`src/rtl/chan_512_packet_capture_ctrl.sv`:
```
`default_nettype none
// ============================================================================
// chan_512_packet_capture_ctrl : frame-aligned ping-pong capture sequencer
// Optional feature macro: CAPTURE_CTRL_DROP_CNT_EN (dropped-frame counter)
// Revision: 1.0
// ============================================================================
module chan_512_packet_capture_ctrl #(
  parameter int DATA_W    = 32,
  parameter int FRAME_LEN = 512,
  parameter int ADDR_W    = 10
) (
  input  logic              user_clk,
  input  logic              user_rst,
  input  logic [31:0]       start_reg,
  input  logic              sync_in,
  input  logic              data_valid,
  input  logic [DATA_W-1:0] data_in,
  output logic              buf_we,
  output logic [ADDR_W-1:0] buf_addr,
  output logic [DATA_W-1:0] buf_din,
  output logic [1:0]        half_ready,
  input  logic [1:0]        half_ack,
  output logic              busy,
  output logic              sync_err,
  output logic [31:0]       status
);

  localparam int CH_W = $clog2(FRAME_LEN);
  localparam logic [CH_W-1:0] LAST_CH = CH_W'(FRAME_LEN - 1);

  typedef enum logic [1:0] {
    IDLE      = 2'd0,
    WAIT_SYNC = 2'd1,
    FILL      = 2'd2
  } state_t;

  state_t              state_q, state_d;
  logic                run_q, run_d;
  logic                h_q, h_d;
  logic [CH_W-1:0]     ch_q, ch_d;
  logic                buf_we_q, buf_we_d;
  logic [ADDR_W-1:0]   buf_addr_q, buf_addr_d;
  logic [DATA_W-1:0]   buf_din_q, buf_din_d;
  logic [1:0]          half_ready_q, half_ready_d;
  logic                sync_err_q, sync_err_d;
  logic [15:0]         frame_cnt_q, frame_cnt_d;
  logic [15:0]         drop_cnt;

  logic                run_rise;
  logic                sync_hit;
  logic                clr;
  logic [1:0]          set_mask;
  logic                frame_inc;
  logic                drop_inc;
  logic                err_set;
  logic                unused_start_bits;

  assign run_rise          = start_reg[0] & ~run_q;
  assign sync_hit          = sync_in & data_valid;
  assign clr               = start_reg[1];
  assign unused_start_bits = ^start_reg[31:2];

  always_comb begin
    state_d    = state_q;
    h_d        = h_q;
    ch_d       = ch_q;
    buf_we_d   = 1'b0;
    buf_addr_d = buf_addr_q;
    buf_din_d  = buf_din_q;
    set_mask   = 2'b00;
    frame_inc  = 1'b0;
    drop_inc   = 1'b0;
    err_set    = 1'b0;
    run_d      = start_reg[0];

    case (state_q)
      IDLE: begin
        if (run_rise) begin
          state_d = WAIT_SYNC;
        end
      end

      WAIT_SYNC: begin
        if (!start_reg[0]) begin
          state_d = IDLE;
        end else if (sync_hit) begin
          if (!half_ready_q[h_q]) begin
            buf_we_d   = 1'b1;
            buf_addr_d = {h_q, {CH_W{1'b0}}};
            buf_din_d  = data_in;
            ch_d       = CH_W'(1);
            state_d    = FILL;
          end else begin
            drop_inc = 1'b1;
          end
        end
      end

      FILL: begin
        if (data_valid) begin
          buf_we_d  = 1'b1;
          buf_din_d = data_in;
          if (sync_in && (ch_q != '0)) begin
            // Unexpected sync: restart the frame in the same half.
            err_set    = 1'b1;
            buf_addr_d = {h_q, {CH_W{1'b0}}};
            ch_d       = CH_W'(1);
          end else begin
            buf_addr_d = {h_q, ch_q};
            if (ch_q == LAST_CH) begin
              set_mask[h_q] = 1'b1;
              h_d           = ~h_q;
              ch_d          = '0;
              frame_inc     = 1'b1;
              state_d       = start_reg[0] ? WAIT_SYNC : IDLE;
            end else begin
              ch_d = ch_q + CH_W'(1);
            end
          end
        end
      end

      default: begin
        state_d = IDLE;
      end
    endcase

    // Set takes priority over an ack landing on the same half.
    half_ready_d = (half_ready_q & ~half_ack) | set_mask;

    if (clr) begin
      frame_cnt_d = 16'd0;
      sync_err_d  = 1'b0;
    end else begin
      frame_cnt_d = frame_cnt_q + {15'd0, frame_inc};
      sync_err_d  = sync_err_q | err_set;
    end
  end

  always_ff @(posedge user_clk) begin
    if (user_rst) begin
      state_q      <= IDLE;
      run_q        <= 1'b0;
      h_q          <= 1'b0;
      ch_q         <= '0;
      buf_we_q     <= 1'b0;
      buf_addr_q   <= '0;
      buf_din_q    <= '0;
      half_ready_q <= 2'b00;
      sync_err_q   <= 1'b0;
      frame_cnt_q  <= 16'd0;
    end else begin
      state_q      <= state_d;
      run_q        <= run_d;
      h_q          <= h_d;
      ch_q         <= ch_d;
      buf_we_q     <= buf_we_d;
      buf_addr_q   <= buf_addr_d;
      buf_din_q    <= buf_din_d;
      half_ready_q <= half_ready_d;
      sync_err_q   <= sync_err_d;
      frame_cnt_q  <= frame_cnt_d;
    end
  end

`ifdef CAPTURE_CTRL_DROP_CNT_EN
  logic [15:0] drop_cnt_q, drop_cnt_d;

  always_comb begin
    drop_cnt_d = drop_cnt_q;
    if (clr) begin
      drop_cnt_d = 16'd0;
    end else if (drop_inc && (drop_cnt_q != 16'hFFFF)) begin
      drop_cnt_d = drop_cnt_q + 16'd1;
    end
  end

  always_ff @(posedge user_clk) begin
    if (user_rst) begin
      drop_cnt_q <= 16'd0;
    end else begin
      drop_cnt_q <= drop_cnt_d;
    end
  end

  assign drop_cnt = drop_cnt_q;
`else
  logic unused_drop_inc;
  assign unused_drop_inc = drop_inc;
  assign drop_cnt        = 16'd0;
`endif

  assign buf_we     = buf_we_q;
  assign buf_addr   = buf_addr_q;
  assign buf_din    = buf_din_q;
  assign half_ready = half_ready_q;
  assign busy       = (state_q != IDLE);
  assign sync_err   = sync_err_q;
  assign status     = {drop_cnt, frame_cnt_q};

endmodule
`default_nettype wire
```
`config.mk`:
```
export PLATFORM = ihp-sg13g2
export DESIGN_NAME = chan_512_packet_capture_ctrl
export DESIGN_NICKNAME = d
export VERILOG_FILES = /design/src/rtl/chan_512_packet_capture_ctrl.sv
export SDC_FILE = /design/constraint.sdc
export NUM_CORES = 1
export LEC_CHECK = 0
export BUFFER_PORTS_ARGS = -buffer_cell sg13g2_buf_4
export CORE_MARGIN = 25
export CORE_UTILIZATION = 45
export DETAILED_ROUTE_END_ITERATION = 8
export PLACE_DENSITY = 0.74
export RECOVER_POWER = 50
export SLEW_MARGIN = 15
export SYNTH_ARGS = -nofsm -noshare
export SYNTH_HDL_FRONTEND = slang
export SYNTH_SLANG_ARGS = --single-unit
```
`constraint.sdc`:
```
create_clock -name user_clk -period 2.7 [get_ports user_clk]
set_input_delay 0.54 -clock user_clk [delete_from_list [all_inputs] [get_ports user_clk]]
set_output_delay 0.54 -clock user_clk [all_outputs]
set_load 0.005 [all_outputs]
```
Yosys cells after proc, flatten, opt, wreduce, memory -nomap -nowiden
Cells that the tools add are included.
Storage, ports and cells
  flip-flop bits (word level): 75
  input port bits: 70
  word-level logic and storage cells: 92
  output and inout port bits: 79
Operators by class
  bitwise logic cells: 9
  add/sub/neg operators: 2
  reductions and logical operators: 10
  eq/ne operators: 12
  muxes and demuxes: 47
  magnitude comparators: 2
Operators with widths (number)
  2-to-1 mux 32 bit: 4
  case mux 32 bit (2 select lines): 1
  2-to-1 mux 9 bit: 7
  2-to-1 mux 10 bit: 4
  2-to-1 mux 2 bit: 11
  case mux 10 bit (2 select lines): 1
  case mux 9 bit (2 select lines): 1
  adder 16 x 1 -> 16 bit: 1
  2-to-1 mux 1 bit: 15
  inequality test 2 bit, second input constant: 7
  adder 9 x 1 -> 9 bit, second input constant: 1
  == test 9 bit, second input constant: 1
  nonzero test 9 bit: 1
  inequality test 3 bit, second input constant: 2
  case mux 2 bit (3 select lines): 1
  AND reduction 6 bit: 1
  AND reduction 5 bit: 1
  AND reduction 4 bit: 1
  nonzero test 2 bit: 2
  inverter 1 bit: 3
  bitwise AND 1 bit: 2
  bitwise AND 2 bit: 1
  == test 2 x 1 -> 1 bit, second input constant: 1
  == test 2 bit, second input constant: 1
  other kinds (10): 11

Longest topological paths before layout
Gate-level depths: netlist of the first run.
  depth after elaboration: 9
  depth in mapped cells: 8
  depth with buffers taken out: 5

Least setup slack after synthesis of the first run
No wires, ideal clock.
  path type: input to register
  from: input port data_valid
  to: register buf_addr_q[7], in the netlist buf_addr[7]
  data arrival time: 1.427 ns
  stages on the path: 8
  path slack: 1.147 ns
  path buffers: 3
  library setup time: 0.126 ns
  required time: 2.574 ns
  cells stage by stage: buf_8 -> nand2_1 -> nor4_1 -> or2_1 -> buf_2 -> buf_2 -> nand3_1 -> a21oi_1
Between the ends
  longest elaborated chain between the ends: 3
  elaborated cells on any way between the ends: 4
  those cells by class: eq/ne: 2; bitwise: 1; reduce/logical: 1
Ends and longest elaborated chain
  from (decl): line 16  | input logic data_valid,
  bitwise AND 1 bit: line 59  | assign sync_hit = sync_in & data_valid;
  inequality test 2 bit (no source line)
  AND reduction 5 bit (no source line) (*)
  to (signal assigned): line 158  | buf_addr_q <= buf_addr_d;
  to (decl): line 42  | logic [ADDR_W-1:0] buf_addr_q, buf_addr_d;
Every way passes the cells marked *; elsewhere a longest branch is shown, timed or not.
A chain may end at the register's enable or synchronous reset.

Worst setup path in the final report of the first run
  from: register ch_q[2]
  to: register frame_cnt_q[5]
Between the ends
  longest elaborated chain between the ends: 6
  elaborated cells on any way between the ends: 8
  those cells by class: add/sub: 1; eq/ne: 1; mux: 4; reduce/logical: 2
Ends and longest elaborated chain
  from (decl): line 40  | logic [CH_W-1:0] ch_q, ch_d;
  from (signal assigned): line 156  | ch_q <= ch_d;
  == test 9 bit / nonzero test 9 bit (equally long branches): line 110, 103
  2-to-1 mux 1 bit / logical AND 1 bit (equally long branches): line 110, 103
  2-to-1 mux 1 bit (*): line 103  | if (sync_in && (ch_q != '0)) begin
  2-to-1 mux 1 bit (*): line 100  | if (data_valid) begin
  2-to-1 mux 1 bit (*): line 76  | case (state_q)
  adder 16 x 1 -> 16 bit (*): line 135  | frame_cnt_d = frame_cnt_q + {15'd0, frame_inc};
  to (signal assigned): line 162  | frame_cnt_q <= frame_cnt_d;
  to (decl): line 46  | logic [15:0] frame_cnt_q, frame_cnt_d;
Marks and branches as above.

==> reports/results.ini, run 1 <==
[finish]
final_cell_mix=nand2_1 (89), dfrbpq_1 (75), tiehi (75)
fin_util=0.636
fillerInstances=705
fin_cells=603
stdcell_area_um2=8940
syn_to_final_growth_pct=36.9
multi_input_area_um2=2500
drive_above_1_share=0.0995
layout_commonest_cell=nand2_1
nets=670
regArea_um2=3670
num_antenna_cells=0

[placement]
place_ws_ps=729
post-dp-hpwl_um=11700
io_buffers=102
gp_congestion=0.548
dpl.cell_count=581
place_area_um2=8560

[detailed_routing]
via_per_inst=5.19
drt-pass1-iter-count=6
initialDrtViolationCount=179
routed_wl_um=14200
wl_per_cell_um=23.6
ant_nets=0
vias=3132
drc_errors=0

[setup_path]
arrival_ps=1890
cp.required_ps=2910
crit_top_cell=nand4_1
timing.rr.start=ch_q[2]$_SDFFE_PP0P_
ff2ff_path_depth=5
setup.worst_path.end=frame_cnt_q[5]$_SDFF_PP0_
path_max_fanout=8
cpPeakStageDelay_ps=470
worstSetupPathType=register to register
regToRegEndpoint=frame_cnt_q[5]$_SDFF_PP0_
startpoint=ch_q[2]$_SDFFE_PP0P_
cp-end-kind=register
path_cells=nand4_1, nor4_2, nand4_1, xor2_1, nor2_1
r2r_slack_ps=1030
startpoint_type=register
crit_slowest_cell=nor4_2

[floorplanning]
io_pins=149
rows=31
dieHeight_um=170
fp.dieArea_um2=29100
die_w_um=170
core-area_um2=14100
tapCellCount=0
initial_core_util=0.464

[synthesis]
syn_inst=400
yosysWarnings=1
synth_area_per_cell_um2=16.3
synth_area_um2=6530
synth_seq_area_share=0.563
synth-seq-cells=75
synth_cell_types=33

[job]
maxCapViolCount=0

[power_and_ir_drop]
total_power_mw=2.35
p_comb_frac=0.039
power_frac_clock=0.317
swShare=0.146
pwr-share-seq=0.645
total_leakage_power_nw=367
p_sw_uw=344
powerDensity_nw_per_um2=263
max-vdd-ir-drop_mv=3.53
internal-power_mw=2.01

[clocking]
post-cts-setup-buffers=0
clk_pin_slew_ps=30
holdBufCountCts=0
cts_sinks=75
cts_tree=done
post_cts_resized=0
cts_buffer_depth=2
cts_buffers=17
h-tree-depth=4
root_buffer=buf_4
clock_latency_ps=330

[sta]
rsz0062_at_grt=no
fin_skew_ps=4.12
fin_worst_hold_slack_ps=289
fmax_mhz=597
drv_fanout=1
finalMaxSlewViolations=0
setup_viol=0
slew_headroom=0.817
hold_violations=0
setup_slack_ps=1030
period_share=0.620
final.setup.tns_ps=0
finalCriticalPeriod_ps=1670
tightest_slew_ps=460

[global_routing]
grt_pass1_wl_um=22300
grt_max_degree=17
antenna_found_initial=0
track_usage=0.0695
grt.busiest_layer=Metal2
grt_use_metal3=0.104
grt_overflow=0
grt_pass1_vias=3350
metal2_usage=0.181
grt_util_metal4=0.00172

[min_path]
min_path_type=register to register

[run_status]
status=finished with violations
violations=fanout limit

[critical path, delay by kind of cell (launching register included)]
kind,cells,cell delay (ps)
DFF,1,260
and+or+nand+nor,4,1170
xor gates and xnor gates,1,130
[power groups by stage]
stage / registers [mW] / logic, mW / clock network (mW)
final: 1.52 / 0.0907 / 0.746
after global routing: 1.52 / 0.102 / 0.815
after CTS: 1.52 / 0.0903 / 0.764
after detailed placement: 1.53 / 0.0902 / 0
after global placement: 1.53 / 0.0885 / 0
after floorplan: 1.53 / 0.0448 / 0
[per-layer routing]
metal,routed length (µm),vias up
Metal4,342,0
Metal5,0,-
Metal3,6020,43
Metal2,7890,1390
Metal1,-,1699
[registers in the layout, summed over array words and instances, names as in the netlist]
signal       cells
buf_din         32
frame_cnt_q     16
buf_addr        10
ch_q             9
half_ready       2
state_q          2
buf_we           1
h_q              1
run_q            1
sync_err         1
[layout make-up]
class	instances	share of cell area
repair buffers	129	0.183
clock buffers	17	0.0438
multi-input cells	277	0.279
flip-flops and latches	75	0.411
clock inverters	5	0.00304
inverters	9	0.00548
tie cells	91	0.0739
[cell usage after synthesis]
cell	n	area [µm²]
and2_1	4	36.3
nor3_2	1	16.3
a22oi_1	2	21.7
nand2_1	89	646
a21oi_1	58	526
or2_1	3	27.2
nor4_1	5	54.4
nor3_1	3	27.2
tiehi	1	7.26
nor4_2	2	43.5
or4_1	1	14.5
nor2b_1	1	9.07
nand4_1	12	131
nand3_1	25	227
mux2_1	1	18.1
a21oi_2	1	14.5
tielo	1	7.26
xnor2_1	1	14.5
and4_1	1	14.5
nor2b_2	1	12.7
dfrbpq_1	75	3670
nand3b_1	3	38.1
buf_2	5	45.4
and3_1	3	38.1
buf_8	1	23.6
inv_1	9	49.0
nand2b_1	5	45.4
a21o_1	1	12.7
buf_1	31	225
o21ai_1	11	99.8
nor2_1	29	210
or3_1	2	25.4
xor2_1	12	174
[how the worst min path moves through the flow]
stage	start	slack, ps	end	cells after the start
after floorplan	sync_err$_SDFF_PP0_	270	sync_err$_SDFF_PP0_	2
after global placement	buf_din[6]$_SDFFE_PP0P_	280	buf_din[6]$_SDFFE_PP0P_	2
after CTS	buf_addr[9]$_SDFFE_PP0P_	300	buf_addr[9]$_SDFFE_PP0P_	2
final	buf_addr[2]$_SDFFE_PP0P_	290	buf_addr[2]$_SDFFE_PP0P_	2
after global routing	buf_din[20]$_SDFFE_PP0P_	310	buf_din[20]$_SDFFE_PP0P_	2
after detailed placement	buf_addr[9]$_SDFFE_PP0P_	290	buf_addr[9]$_SDFFE_PP0P_	2
[cell families after synthesis]
kind of cell / Yosys count / synth area share
AOI/OAI and AO/OA: 73 / 0.103
and+or+nand+nor: 190 / 0.248
other: 2 / 0.00222
buffers and inverters: 46 / 0.0525
muxes: 1 / 0.00278
DFF: 75 / 0.563
xor gates and xnor gates: 13 / 0.0289
No activity file was read; power rests on OpenSTA's default activity.
==> inputs of run 2 (changes only) <==
Settings changed: PLACE_DENSITY 0.74 to 0.77.
Clock period 2.7 ns to 1.5 ns, I/O delays scaled along.
==> run 2 against run 1 <==
Effect of this change: the run still ends with fanout limit unresolved; first-iteration DRC count decreased by 18%; design area increased by 2.0%; fmax increased by 23%; sequential power increased by 80%; sequential share of layout area decreased by 0.79 points; non-clock buffer count increased by 18; final cell count increased by 3.0%; count of clock-buffer cells in the layout unchanged; critical endpoint is now ch_q[4]$_SDFFE_PP0P_; highest routed layer unchanged.
==> reports/results.ini, run 2 (synthesized netlist as in run 1, its figures left out) <==
[run_status]
status=finished with violations  ; unchanged
violations=fanout limit  ; unchanged

[min_path]
min_path_type=primary input to register  ; was register to register

[sta]
final.setup.tns_ps=0  ; unchanged
slew_headroom=0.859  ; was 0.817
finalCriticalPeriod_ps=1370  ; was 1670 ps
fin_worst_hold_slack_ps=139  ; was 289 ps
finalMaxSlewViolations=0  ; unchanged
period_share=0.910  ; was 0.620
fin_skew_ps=4.95  ; was 4.12 ps
setup_viol=0  ; unchanged
tightest_slew_ps=353  ; was 460 ps
setup_slack_ps=135  ; was 1030 ps
fmax_mhz=732  ; was 597 MHz
drv_fanout=1  ; unchanged
hold_violations=0  ; unchanged
rsz0062_at_grt=no  ; unchanged

[power_and_ir_drop]
p_sw_uw=616  ; was 344 µW
pwr-share-seq=0.645  ; about the same
max-vdd-ir-drop_mv=18.0  ; was 3.53 mV
p_comb_frac=0.040  ; was 0.039
power_frac_clock=0.315  ; was 0.317
powerDensity_nw_per_um2=465  ; was 263 nW/µm²
swShare=0.145  ; was 0.146
total_leakage_power_nw=347  ; was 367 nW
internal-power_mw=3.62  ; was 2.01 mW

[floorplanning]
core-area_um2=14100  ; unchanged
rows=31  ; unchanged
io_pins=149  ; unchanged
initial_core_util=0.464  ; unchanged
fp.dieArea_um2=29100  ; unchanged
tapCellCount=0  ; unchanged
dieHeight_um=170  ; unchanged
die_w_um=170  ; unchanged

[detailed_routing]
dr_wl_metal3_um=6050  ; was 6020 µm
via_per_inst=5.17  ; was 5.19
wl_metal2_um=8260  ; was 7890 µm
ant_nets=0  ; unchanged
topRoutingLayerUsed=Metal4  ; unchanged
vias=3209  ; was 3132
drt-pass1-iter-count=4  ; was 6
drc_errors=0  ; unchanged
routed-wl-metal4_um=313  ; was 342 µm
initialDrtViolationCount=146  ; was 179
routed_wl_um=14600  ; was 14200 µm
wl_per_cell_um=23.5  ; was 23.6 µm

[finish]
syn_to_final_growth_pct=39.6  ; was 36.9%
nets=688  ; was 670
layout_commonest_cell=nand2_1  ; unchanged
num_antenna_cells=0  ; unchanged
fillerInstances=738  ; was 705
drive_above_1_share=0.110  ; was 0.0995
final_cell_mix=nand2_1 (89), dfrbpq_1 (75), tiehi (75)  ; unchanged
multi_input_area_um2=2510  ; was 2500 µm²
largest_reg_flops=32  ; unchanged
regArea_um2=3670  ; unchanged

[clocking]
post-cts-setup-buffers=0  ; unchanged
cts_sinks=75  ; unchanged
clk_pin_slew_ps=30  ; about the same
cts_buffers=17  ; unchanged
h-tree-depth=4  ; unchanged
post_cts_resized=0  ; unchanged
root_buffer=buf_4  ; unchanged
cts_buffer_depth=2  ; unchanged
holdBufCountCts=0  ; unchanged
clock_latency_ps=330  ; about the same
cts_tree=done  ; unchanged

[placement]
io_buffers=102  ; unchanged
post-dp-hpwl_um=11900  ; was 11700 µm
gp_congestion=0.536  ; was 0.548
place_ws_ps=95.4  ; was 729 ps

[job]
maxCapViolCount=0  ; unchanged

[setup_path]
cp-end-kind=register  ; unchanged
worstSetupPathType=register to register  ; unchanged
cp.required_ps=1700  ; was 2910 ps
path_max_fanout=8  ; unchanged
startpoint_type=register  ; unchanged
arrival_ps=1570  ; was 1890 ps

[global_routing]
grt_overflow=0  ; unchanged
grt_pass1_wl_um=22700  ; was 22300 µm
track_usage=0.0703  ; was 0.0695
grt_pass1_vias=3425  ; was 3350
antenna_found_initial=0  ; unchanged
grt_max_degree=17  ; unchanged

run 2: per-stage QoR:
| step | instances | cell area, µm² | total power, mW | util |
|---|---|---|---|---|
| global route | 621 | 9120 | 4.36 | 0.648 |
| floorplan | 489 | 7180 | 2.84 | - |
| global placement | 599 | 8730 | 2.92 | 0.621 |
| finish | 621 | 9120 | 4.24 | 0.648 |
| detailed placement | 599 | 8730 | 2.93 | 0.621 |
| CTS | 621 | 9150 | 4.27 | 0.651 |
run 2: routing by layer:
metal,up-vias,global-route usage
Metal1,1743,-
Metal2,1413,0.185
Metal3,53,0.105
Metal4,0,0.000938
Metal5,-,0
run 2: path summary, 6_finish.rpt:
path / end / start / cells after the start / slack (ps)
worst max register to register: ch_q[4]$_SDFFE_PP0P_ / ch_q[1]$_SDFFE_PP0P_ / 7 / 130
worst max-delay path: ch_q[4]$_SDFFE_PP0P_ / ch_q[1]$_SDFFE_PP0P_ / 7 / 130
worst min-delay path: run_q$_SDFF_PP0_ / start_reg[0] / 2 / 140
worst min register to register: buf_din[6]$_SDFFE_PP0P_ / buf_din[6]$_SDFFE_PP0P_ / 2 / 290
run 2: cell type report:
type	count	share of cell area
tie	91	0.0724
timing repair buffer	147	0.198
clock buffer	17	0.0430
inverter	9	0.00537
multi-input combinational	277	0.275
sequential	75	0.403
clock inverter	5	0.00299
run 2: power by group through the flow:
| stage | clock, mW | combinational (mW) | sequential, mW |
|---|---|---|---|
| 3_3_place_gp | 0 | 0.165 | 2.76 |
| 5_1_grt | 1.44 | 0.190 | 2.73 |
| 4_1_cts | 1.37 | 0.168 | 2.73 |
| 2_1_floorplan | 0 | 0.0806 | 2.76 |
| 3_5_place_dp | 0 | 0.167 | 2.76 |
| 6_report | 1.33 | 0.170 | 2.73 |
run 2: worst max-delay path, cell delays in order (launching register included):
cell	delay, ps
dfrbpq_1	180
buf_1	120
nor3_1	170
nand4_1	240
a21oi_2	130
buf_1	180
nand4_1	160
o21ai_1	60
==> inputs of run 3 (changes only) <==
==> constraint.sdc (replaced) <==
create_clock -name user_clk -period 1.5 [get_ports user_clk]
set_input_delay 0.075 -clock user_clk [delete_from_list [all_inputs] [get_ports user_clk]]
set_output_delay 0.075 -clock user_clk [all_outputs]
set_load 0.005 [all_outputs]
==> run 3 against run 2 <==
Effect of this change: the flow still finishes with violations (fanout limit); combinational power up 38%; worst hold slack worse by 120 ps; global-route usage up 0.52 points; clock power about the same; critical path type unchanged; largest power group unchanged.
==> reports/results.ini, run 3 (synthesized netlist as in run 1, its figures left out) <==
[sta]
final.setup.tns_ps=0  ; unchanged
setup_viol=0  ; unchanged
drv_fanout=1  ; unchanged
tightest_slew_ps=379  ; was 353 ps
fin_skew_ps=6.20  ; was 4.95 ps
finalMaxSlewViolations=0  ; unchanged
rsz0062_at_grt=no  ; unchanged
period_share=0.895  ; was 0.910
fmax_mhz=745  ; was 732 MHz
hold_violations=0  ; unchanged
slew_headroom=0.849  ; was 0.859
fin_worst_hold_slack_ps=14.2  ; was 139 ps
finalCriticalPeriod_ps=1340  ; was 1370 ps

[setup_path]
crit_top_cell=buf_1
cp.required_ps=1700  ; about the same
cpPeakStageDelay_ps=230  ; was 240 ps
crit_slowest_cell=nand4_1  ; unchanged
path_cells=buf_1, nor3_1, nand4_1, a21oi_2, buf_1, a21oi_1, o21ai_1  ; was buf_1, nor3_1, nand4_1, a21oi_2, buf_1, nand4_1, o21ai_1
arrival_ps=1550  ; was 1570 ps
ff2ff_path_depth=7  ; unchanged
r2r_slack_ps=160  ; was 130 ps
regToRegEndpoint=ch_q[4]$_SDFFE_PP0P_  ; unchanged
worstSetupPathType=register to register  ; unchanged
path_max_fanout=8  ; unchanged
startpoint_type=register  ; unchanged
cp-end-kind=register  ; unchanged
timing.rr.start=ch_q[2]$_SDFFE_PP0P_  ; was ch_q[1]$_SDFFE_PP0P_

[finish]
largest_reg_flops=32  ; unchanged
syn_to_final_growth_pct=48.6  ; was 39.6%
layout_commonest_cell=nand2_1  ; unchanged
num_antenna_cells=0  ; unchanged
drive_above_1_share=0.105  ; was 0.110
final_cell_mix=nand2_1 (89), dfrbpq_1 (75), tiehi (75)  ; unchanged
fin_util=0.690  ; was 0.648
fin_cells=658  ; was 621
nets=725  ; was 688

[floorplanning]
initial_core_util=0.464  ; unchanged
dieHeight_um=170  ; unchanged
core-area_um2=14100  ; unchanged
fp.dieArea_um2=29100  ; unchanged
io_pins=149  ; unchanged
tapCellCount=0  ; unchanged
die_w_um=170  ; unchanged
rows=31  ; unchanged

[power_and_ir_drop]
internal-power_mw=3.67  ; was 3.62 mW
total_leakage_power_nw=328  ; was 347 nW
swShare=0.147  ; was 0.145
p_comb_frac=0.054  ; was 0.040
power_frac_clock=0.311  ; was 0.315
powerDensity_nw_per_um2=443  ; was 465 nW/µm²
max-vdd-ir-drop_mv=8.27  ; was 18.0 mV
p_sw_uw=633  ; was 616 µW
pwr-share-seq=0.635  ; was 0.645

[clocking]
h-tree-depth=4  ; unchanged
cts_sinks=75  ; unchanged
cts_buffers=17  ; unchanged
cts_tree=done  ; unchanged
clock_latency_ps=340  ; was 330 ps
clk_pin_slew_ps=30  ; about the same
cts_buffer_depth=2  ; unchanged
root_buffer=buf_4  ; unchanged

[global_routing]
grt_max_degree=17  ; unchanged
grt_pass1_wl_um=24100  ; was 22700 µm
grt_overflow=0  ; unchanged
antenna_found_initial=0  ; unchanged
grt_pass1_vias=3478  ; was 3425
track_usage=0.0755  ; was 0.0703

[placement]
io_buffers=102  ; unchanged
dpl.cell_count=597  ; was 599
post-dp-hpwl_um=12200  ; was 11900 µm
gp_congestion=0.538  ; was 0.536

[detailed_routing]
via_per_inst=5.24  ; was 5.17
wl_per_cell_um=24.1  ; was 23.5 µm
ant_nets=0  ; unchanged
drc_errors=0  ; unchanged
initialDrtViolationCount=264  ; was 146
drt-pass1-iter-count=4  ; unchanged
routed_wl_um=15900  ; was 14600 µm
vias=3446  ; was 3209

[min_path]
hold_path_startpoint=start_reg[1]  ; was start_reg[0]
min_path_type=primary input to register  ; unchanged
whs_path_depth=3  ; was 2
whs_endpoint=frame_cnt_q[6]$_SDFF_PP0_  ; was run_q$_SDFF_PP0_

[job]
maxCapViolCount=0  ; unchanged

[run_status]
violations=fanout limit  ; unchanged
status=finished with violations  ; unchanged

==> run 3: changes by cell type in the layout (fill, tap and decap cells not counted), sizes merged <==
| cell | change |
|---|---|
| dlygate4sd3 | +36 |
| dlygate4sd2 | -1 |
| buf | +2 |
==> run 3: what timing repair did <==
item                       in CTS  in global routing
setup buffers                   0                  3
hold endpoints to repair       36                  0
setup endpoints to repair       0                 21
hold buffers                   36                  0
resized for setup               0                  3
==> run 3: how the worst max path moves through the flow <==
stage,endpoint,start,cells after the start,slack [ps]
after floorplan,frame_cnt_q[5]$_SDFF_PP0_,ch_q[2]$_SDFFE_PP0P_,5,230
after global placement,buf_din[22]$_SDFFE_PP0P_,h_q$_SDFFE_PP0P_,8,160
after detailed placement,frame_cnt_q[14]$_SDFF_PP0_,ch_q[3]$_SDFFE_PP0P_,6,70
after CTS,frame_cnt_q[14]$_SDFF_PP0_,ch_q[3]$_SDFFE_PP0P_,6,60
after global routing,ch_q[4]$_SDFFE_PP0P_,ch_q[2]$_SDFFE_PP0P_,7,30
final,ch_q[4]$_SDFFE_PP0P_,ch_q[2]$_SDFFE_PP0P_,7,160
==> run 3: final cells by class <==
class / count / area (µm²)
fillers: 691 / 4360
flip-flops and latches: 75 / 3670
multi-input cells: 277 / 2520
repair buffers: 184 / 2380
tie cells: 91 / 660
clock buffers: 17 / 392
inverters: 9 / 49.0
clock inverters: 5 / 27.2
==> run 3: critical path, delay by kind of cell (launching register included) <==
kind | cells | cell delay [ps]
DFF | 1 | 180
AOI/OAI and AO/OA | 3 | 350
buffers and inverters | 2 | 300
and+or+nand+nor | 2 | 380
==> run 3: power groups by stage <==
stage               Sequential (mW)  Clock (mW)  Combinational, mW
floorplan                      2.76           0             0.0806
global placement               2.76           0              0.163
detailed placement             2.76           0              0.167
CTS                            2.73        1.36              0.229
global route                   2.73        1.45              0.257
finish                         2.73        1.34              0.234
==> run 3: per-stage QoR <==
stage | setup slack [ps] | area [µm²] | total power, mW
2_1_floorplan | 234 | 7180 | 2.84
3_3_place_gp | 163 | 8700 | 2.92
3_5_place_dp | 71.7 | 8700 | 2.93
4_1_cts | 60.8 | 9710 | 4.32
5_1_grt | 27.3 | 9700 | 4.43
6_report | 158 | 9700 | 4.30
==> run 3: routing by layer <==
metal   GRT usage  part of all wire  up-vias  wire length (µm)
Metal3      0.105              0.39       81              6240
Metal2      0.207              0.57     1545              9100
Metal5          0                 0        -                 0
Metal4    0.00250             0.034        0               545
Metal1          -                 -     1820                 -
